`src/rtl/uart_tx_arbiter.sv`:
```
// Round-robin scheduler sharing one UART transmitter among NUM_REQ byte producers.
// Define UART_TX_ARB_GAP_EN to insert GAP_CYCLES idle cycles after every completed frame.
module uart_tx_arbiter #(
    parameter int NUM_REQ      = 4,
    parameter int DATA_BITS    = 8,
    parameter int BUSY_TIMEOUT = 8,
    parameter int GAP_CYCLES   = 16
) (
    input  logic                         PCLK,
    input  logic                         PRESET,
    input  logic [NUM_REQ-1:0]           req_valid,
    input  logic [NUM_REQ*DATA_BITS-1:0] req_data,
    output logic [NUM_REQ-1:0]           req_ready,
    output logic                         tx_en,
    output logic [DATA_BITS-1:0]         tx_data,
    input  logic                         tx_busy,
    input  logic                         tx_done,
    output logic [$clog2(NUM_REQ)-1:0]   grant_id,
    output logic                         active,
    output logic [NUM_REQ-1:0]           frame_done,
    output logic                         start_err
);
    localparam int IDW  = $clog2(NUM_REQ);
    localparam int CMAX = (BUSY_TIMEOUT > GAP_CYCLES) ? BUSY_TIMEOUT : GAP_CYCLES;
    localparam int CW   = $clog2(CMAX + 1);

    typedef enum logic [2:0] {IDLE, GRANT, LAUNCH, WAIT_BUSY, WAIT_DONE, GAP} state_t;

`ifdef UART_TX_ARB_GAP_EN
    localparam state_t DONE_NXT = (GAP_CYCLES > 0) ? GAP : IDLE;
`else
    localparam state_t DONE_NXT = IDLE;
`endif

    state_t         state, state_nxt;
    logic [IDW-1:0] rr_ptr;
    logic [IDW-1:0] pick;
    logic           found;
    logic [CW-1:0]  cnt;
    logic           cnt_clr;

    // First valid requester strictly after the last served one, wrapping.
    always_comb begin
        pick  = rr_ptr;
        found = 1'b0;
        for (int k = 1; k <= NUM_REQ; k++) begin
            if (!found && req_valid[(int'(rr_ptr) + k) % NUM_REQ]) begin
                pick  = IDW'((int'(rr_ptr) + k) % NUM_REQ);
                found = 1'b1;
            end
        end
    end

    always_comb begin
        state_nxt = state;
        req_ready = '0;
        tx_en     = 1'b0;
        start_err = 1'b0;
        case (state)
            IDLE: begin
                if (|req_valid && !tx_busy) state_nxt = GRANT;
            end
            GRANT: begin
                req_ready[grant_id] = 1'b1;
                state_nxt = req_valid[grant_id] ? LAUNCH : IDLE;
            end
            LAUNCH: begin
                tx_en     = 1'b1;
                state_nxt = WAIT_BUSY;
            end
            WAIT_BUSY: begin
                // tx_done wins over both busy and timeout when they coincide.
                if (tx_done) begin
                    state_nxt = DONE_NXT;
                end else if (tx_busy) begin
                    state_nxt = WAIT_DONE;
                end else if (int'(cnt) >= BUSY_TIMEOUT) begin
                    start_err = 1'b1;
                    state_nxt = IDLE;
                end
            end
            WAIT_DONE: begin
                if (tx_done) state_nxt = DONE_NXT;
            end
            GAP: begin
                if (int'(cnt) >= GAP_CYCLES - 1) state_nxt = IDLE;
            end
            default: state_nxt = IDLE;
        endcase
    end

    // Counter reads 0 during LAUNCH and during the first GAP cycle.
    assign cnt_clr = (state == GRANT) || (state != GAP && state_nxt == GAP);
    assign active  = (state != IDLE);

    always_ff @(posedge PCLK or posedge PRESET) begin
        if (PRESET) begin
            state      <= IDLE;
            grant_id   <= '0;
            rr_ptr     <= IDW'(NUM_REQ - 1);
            tx_data    <= '0;
            cnt        <= '0;
            frame_done <= '0;
        end else begin
            state      <= state_nxt;
            frame_done <= '0;
            if (cnt_clr) begin
                cnt <= '0;
            end else if (cnt != {CW{1'b1}}) begin
                cnt <= cnt + CW'(1);
            end
            if (state == IDLE && state_nxt == GRANT) grant_id <= pick;
            if (state == GRANT && req_valid[grant_id]) begin
                tx_data <= req_data[int'(grant_id)*DATA_BITS +: DATA_BITS];
                rr_ptr  <= grant_id;
            end
            if ((state == WAIT_BUSY || state == WAIT_DONE) && tx_done) frame_done[grant_id] <= 1'b1;
        end
    end
endmodule

```
`config.mk`:
```
export PLATFORM = asap7
export DESIGN_NAME = uart_tx_arbiter
export DESIGN_NICKNAME = d
export VERILOG_FILES = /design/src/rtl/uart_tx_arbiter.sv
export SDC_FILE = /design/constraint.sdc
export NUM_CORES = 1
export LEC_CHECK = 0
export BUFFER_PORTS_ARGS = -buffer_cell BUFx2_ASAP7_75t_R
export CAP_MARGIN = 20
export CORE_AREA = 1 1 8.1 10.1
export CORNER = BC
export CTS_BUF_LIST = BUFx16f_ASAP7_75t_R
export DETAILED_ROUTE_END_ITERATION = 8
export DIE_AREA = 0 0 9.1 11.1
export PLACE_DENSITY = 0.76
export SKIP_CTS_REPAIR_TIMING = 1
export SYNTH_ARGS = -nofsm -noshare
export SYNTH_HDL_FRONTEND = slang
export SYNTH_SLANG_ARGS = --single-unit
```
`constraint.sdc`:
```
# times in ps, capacitances in fF
create_clock -name PCLK -period 220 [get_ports PCLK]
set_input_delay 44 -clock PCLK [delete_from_list [all_inputs] [get_ports PCLK]]
set_output_delay 44 -clock PCLK [all_outputs]
set_load 0.5 [all_outputs]
```
==> results.json, run 1 <==
{
  "relSlewSlack": 0.7419,
  "rsz0062_at_grt": "false",
  "vias": 1985,
  "synth_cell_type_count": 32,
  "critPathBufInv": 3,
  "diodes": 0,
  "seqPwrFrac": 0.289,
  "netlist_instances": 189,
  "ys_seq_area_frac": 0.3737,
  "synth_area_um2": 24.35,
  "status": "finished clean",
  "ys_ff_latch": 24,
  "cts_tree": "built",
  "rows": 33,
  "drive_gt1_frac": 0.3971,
  "start_kind": "flop",
  "synth_area_per_cell_um2": 0.1288,
  "io_pins": 61,
  "tns_ps": 0,
  "r2r_cells": 5,
  "routed_via_density": 5.873,
  "insertion_delay_ps": 29,
  "grt_pass1_vias": 1920,
  "final_cell_mix": "BUFx2 (60), INVx1 (41), DFFASRHQNx1 (24), TIEHIx1 (24), NAND2x1 (22)",
  "core-area_um2": 63.03,
  "finalMaxSlewViolations": 0,
  "rrSetupSlack_ps": 35,
  "cpPeakStageDelay_ps": 44,
  "r2r-end": "rr_ptr[1]",
  "routed_wl_um": 511,
  "drtAntennaViolNets": 0,
  "crit_fanout": 36,
  "cp_data_arrival_time_ps": 171,
  "multi_input_area_um2": 11.46,
  "final_util": 0.5017,
  "crit_family": "buffers and inverters",
  "clkSinkCount": 24,
  "grt_max_degree": 37,
  "clockPowerShare": 0.169,
  "period_needed_ps": 214.6,
  "cellLeakagePower_nw": 15.57,
  "layout.nets": 314,
  "grt-ovfl-total": 0,
  "end_kind": "output pin",
  "clock_path_buffers": 2,
  "synth-async-reset-ratio": 1.000,
  "synthToLayoutAreaGrowth_pct": 29.88,
  "combPwrFrac": 0.542,
  "clockRootBuffer": "BUFx16f",
  "die_x_um": 9.100,
  "port-buffer-count": 60,
  "crit-reg2reg-launch": "state[1]",
  "htreeDepth": 1,
  "power.switching_mw": 0.4177,
  "n_fill_cell": 340,
  "cts_buffers": 3,
  "crit_chain": "BUFx4f > INVx2 > AND3x1 > BUFx2",
  "chipHeight_um": 11.10,
  "seqCellArea_um2": 9.098,
  "ir_drop_mv": 8.273,
  "clk_pin_slew_ps": 9,
  "setup_viol_count_final": 0,
  "required_ps": 176,
  "drv_cap": 0,
  "power.density_nw_per_um2": 34350,
  "fin_crit_sh": 0.9755,
  "crit_end": "req_ready[2]",
  "hp-class": "in -> async",
  "drtPass1Iterations": 2,
  "drc": 0,
  "fin_skew_ps": 1.915,
  "final_common_cell": "BUFx2",
  "tightest_slew_ps": 82.58,
  "criticalPathCategory": "reg -> out",
  "timing.fmax_mhz": 4660,
  "swShare": 0.3845,
  "routedWlPerCell_um": 1.512,
  "synth_ff_type": "DFFASRHQNx1",
  "first_iter_violations": 54,
  "grt_pass1_wl_um": 817,
  "grt_usage": 0.06359,
  "synth_warnings": 1,
  "startpoint": "grant_id[1]",
  "crit_cells": 4,
  "place_congestion": 0.5018,
  "p_int_mw": 0.6685,
  "place_hpwl_um": 413.3,
  "cp_slowest_cell": "DFFASRHQNx1",
  "dieArea_um2": 101.0,
  "start_util": 0.3863,
  "final_hold_viol_count": 0
}
## cell usage after synthesis, types with 2 or more instances
library cell / instances / area, um2
AND3x1: 15 / 1.312
AO21x1: 3 / 0.2624
AO22x1: 3 / 0.3937
BUFx12f: 3 / 0.7873
BUFx2: 2 / 0.1458
BUFx6f: 4 / 0.5832
DFFASRHQNx1: 24 / 9.098
INVx1: 41 / 1.793
INVx2: 4 / 0.2333
NAND2x1: 22 / 1.925
OA211x2: 20 / 2.333
OA21x2: 6 / 0.6124
OAI21x1: 9 / 1.050
OR2x2: 2 / 0.1750
OR3x1: 6 / 0.5249
OR4x1: 2 / 0.2041
OR5x1: 8 / 0.9331
## registers in the layout (all words and copies together) (netlist names)
name / cells
tx_data: 8
cnt: 5
frame_done: 4
state: 3
grant_id: 2
rr_ptr: 2
## logic make-up (layout without fill, tap and decap cells)
family	Yosys count	after routing	synth area share
other	1	24	0.001796
DFF	24	24	0.3737
AOI/OAI and AO/OA	45	45	0.2156
buffers and inverters	56	116	0.1539
and+or+nand+nor	63	63	0.2551
## area by class of cell
| cell class | count | share of cell area |
|---|---|---|
| clock buffer | 3 | 0.03043 |
| inverter | 45 | 0.06408 |
| multi-input combinational | 108 | 0.3624 |
| sequential | 24 | 0.2877 |
| tap | 66 | 0.06086 |
| tie | 24 | 0.03320 |
| timing repair buffer | 68 | 0.1614 |
## layer usage
metal | track usage | vias up | wire (um)
M7 | 0 | - | 0
M6 | 0 | 0 | 0
M5 | 0.03933 | 0 | 45
M4 | 0.01443 | 39 | 54
M3 | 0.1307 | 125 | 251
M2 | 0.1258 | 1038 | 160
M1 | - | 783 | -
## per-stage QoR
step                      area [um2]  std cells  power (mW)  setup WS, ps  hold slack [ps]
after detailed placement       30.37        332      0.8942         30.22            38.24
after CTS                      31.33        335       1.078        -1.642            32.64
final                          31.62        338       1.086         5.389            32.41
after global routing           31.62        338       1.123         1.839            34.83
after global placement         30.37        332      0.8878         32.72            38.37
after floorplan                25.35        212      0.8493         46.72            36.89
## worst min-delay path by stage
stage,end,slack (ps),cells after the start
after floorplan,tx_data[0],37,1
after global placement,tx_data[2],38,1
after detailed placement,tx_data[3],38,1
after CTS,frame_done[2],33,2
after global routing,frame_done[2],35,2
final,frame_done[2],32,2
## power by group through the flow
| stage | registers [mW] | logic, mW | clock network (mW) |
|---|---|---|---|
| floorplan | 0.312 | 0.538 | 0 |
| global placement | 0.317 | 0.571 | 0 |
| detailed placement | 0.319 | 0.576 | 0 |
| CTS | 0.316 | 0.577 | 0.185 |
| global route | 0.319 | 0.615 | 0.189 |
| finish | 0.314 | 0.589 | 0.183 |
Note: power is estimated with default switching activity, not from simulation.
==> run 2: changes to the inputs <==
--- a/config.mk
+++ b/config.mk
@@ -13,6 +13,7 @@
 export DETAILED_ROUTE_END_ITERATION = 8
 export DIE_AREA = 0 0 9.1 11.1
 export PLACE_DENSITY = 0.76
+export RECOVER_POWER = 100
 export SKIP_CTS_REPAIR_TIMING = 1
 export SYNTH_ARGS = -nofsm -noshare
 export SYNTH_HDL_FRONTEND = slang
==> run 2 against run 1 <==
Against the previous run:
- routed wire length rose by 0.20%
- first-iteration DRC count fell by 9.3%
- highest routed layer unchanged
- critical endpoint is now req_ready[3]
- largest cell class unchanged
- combinational power barely moved
- setup slack improved by 0.81 ps
- clock power barely moved
- final cell count did not move
==> results.json, run 2 (synthesized netlist as in run 1, its figures left out) <==
{
  "status": "finished clean",
  "cp_data_arrival_time_ps": 170,
  "relSlewSlack": 0.7443,
  "die_x_um": 9.100,
  "hold_ws_ps": 32.25,
  "crit_fanout": 9,
  "largest_reg_flops": 8,
  "vias": 1996,
  "drive_gt1_frac": 0.3934,
  "tightest_slew_ps": 81.83,
  "drc": 0,
  "grt_pass1_vias": 1920,
  "final_common_cell": "BUFx2",
  "criticalPathCategory": "reg -> out",
  "insertion_delay_ps": 29,
  "power.density_nw_per_um2": 34340,
  "synthToLayoutAreaGrowth_pct": 29.70,
  "cts_tree": "built",
  "drtAntennaViolNets": 0,
  "grt_max_degree": 37,
  "htreeDepth": 1,
  "cellLeakagePower_nw": 15.48,
  "routed_via_density": 5.905,
  "drtPass1Iterations": 2,
  "period_needed_ps": 213.8,
  "routedWlPerCell_um": 1.515,
  "grt-ovfl-total": 0,
  "clockRootBuffer": "BUFx16f",
  "rrSetupSlack_ps": 24,
  "final_util": 0.5010,
  "first_iter_violations": 49,
  "grt_usage": 0.06359,
  "required_ps": 176,
  "routed_wl_um": 512,
  "place_hpwl_um": 413.3,
  "drv_cap": 0,
  "timing.fmax_mhz": 4677,
  "grt_pass1_wl_um": 817,
  "start_kind": "flop",
  "clock_path_buffers": 2,
  "rsz0062_at_grt": "false",
  "core-area_um2": 63.03,
  "fin_skew_ps": 1.920,
  "place_congestion": 0.5018,
  "setup_viol_count_final": 0,
  "clk_pin_slew_ps": 9,
  "finalMaxSlewViolations": 0,
  "top_register": "tx_data",
  "clkSinkCount": 24,
  "biggestRegsByFlops": "tx_data x8, cnt x5, frame_done x4",
  "hp-class": "in -> async",
  "final_hold_viol_count": 0,
  "fin_crit_sh": 0.9718,
  "dieArea_um2": 101.0,
  "cts_buffers": 3,
  "port-buffer-count": 60,
  "ir_drop_mv": 8.060,
  "start_util": 0.3863,
  "end_kind": "output pin",
  "io_pins": 61,
  "final_cell_mix": "BUFx2 (62), INVx1 (42), DFFASRHQNx1 (24), TIEHIx1 (24), NAND2x1 (22)",
  "rows": 33,
  "chipHeight_um": 11.10,
  "layout.nets": 314,
  "diodes": 0
}
## run 2: per-layer routing
| metal | wire, um | GRT usage |
|---|---|---|
| M2 | 161 | 0.1258 |
| M4 | 54 | 0.01443 |
| M7 | 0 | 0 |
| M5 | 45 | 0.03933 |
| M6 | 0 | 0 |
| M3 | 250 | 0.1307 |
## run 2: where the power goes
group	total [mW]	internal (mW)	switching, mW	leakage, nW
logic	0.588	0.297	0.291	11.8
clock network	0.183	0.125	0.0587	0.978
registers	0.313	0.247	0.0662	2.69
total	1.08	0.668	0.416	15.5
## run 2: final cells by class
class / count / area [um2]
tie cells: 24 / 1.050
repair buffers: 68 / 5.074
multi-input cells: 108 / 11.46
fillers: 341 / 31.45
flip-flops and latches: 24 / 9.098
clock buffers: 3 / 0.9623
well taps: 66 / 1.925
inverters: 45 / 2.012
## run 2: final timing paths
path | startpoint | endpoint | cells past startpoint
min | PRESET | frame_done[2] | 2
max reg2reg | grant_id[0] | rr_ptr[1] | 4
max in group asynchronous | PRESET | rr_ptr[0] | 3
min in group PCLK | tx_done | state[2] | 3
max | state[1] | req_ready[3] | 5
min reg2reg | tx_data[3] | tx_data[3] | 1
## run 2: per-stage QoR
step                      power [mW]  instances  instance area, um2  setup TNS [ps]  setup slack, ps
final                          1.084        338               31.58               0            6.201
after detailed placement      0.8942        332               30.37               0            30.22
after floorplan               0.8493        212               25.35               0            46.72
after CTS                      1.078        335               31.33          -1.642           -1.642
after global routing           1.122        338               31.58               0            1.839
after global placement        0.8878        332               30.37               0            32.72
## run 2: worst max-delay path, cell delays in order, from the launching register on
cell and delay, ps:
DFFASRHQNx1 48, INVx2 12, OR3x4 40, OR3x1 22, INVx1 6, BUFx2 12
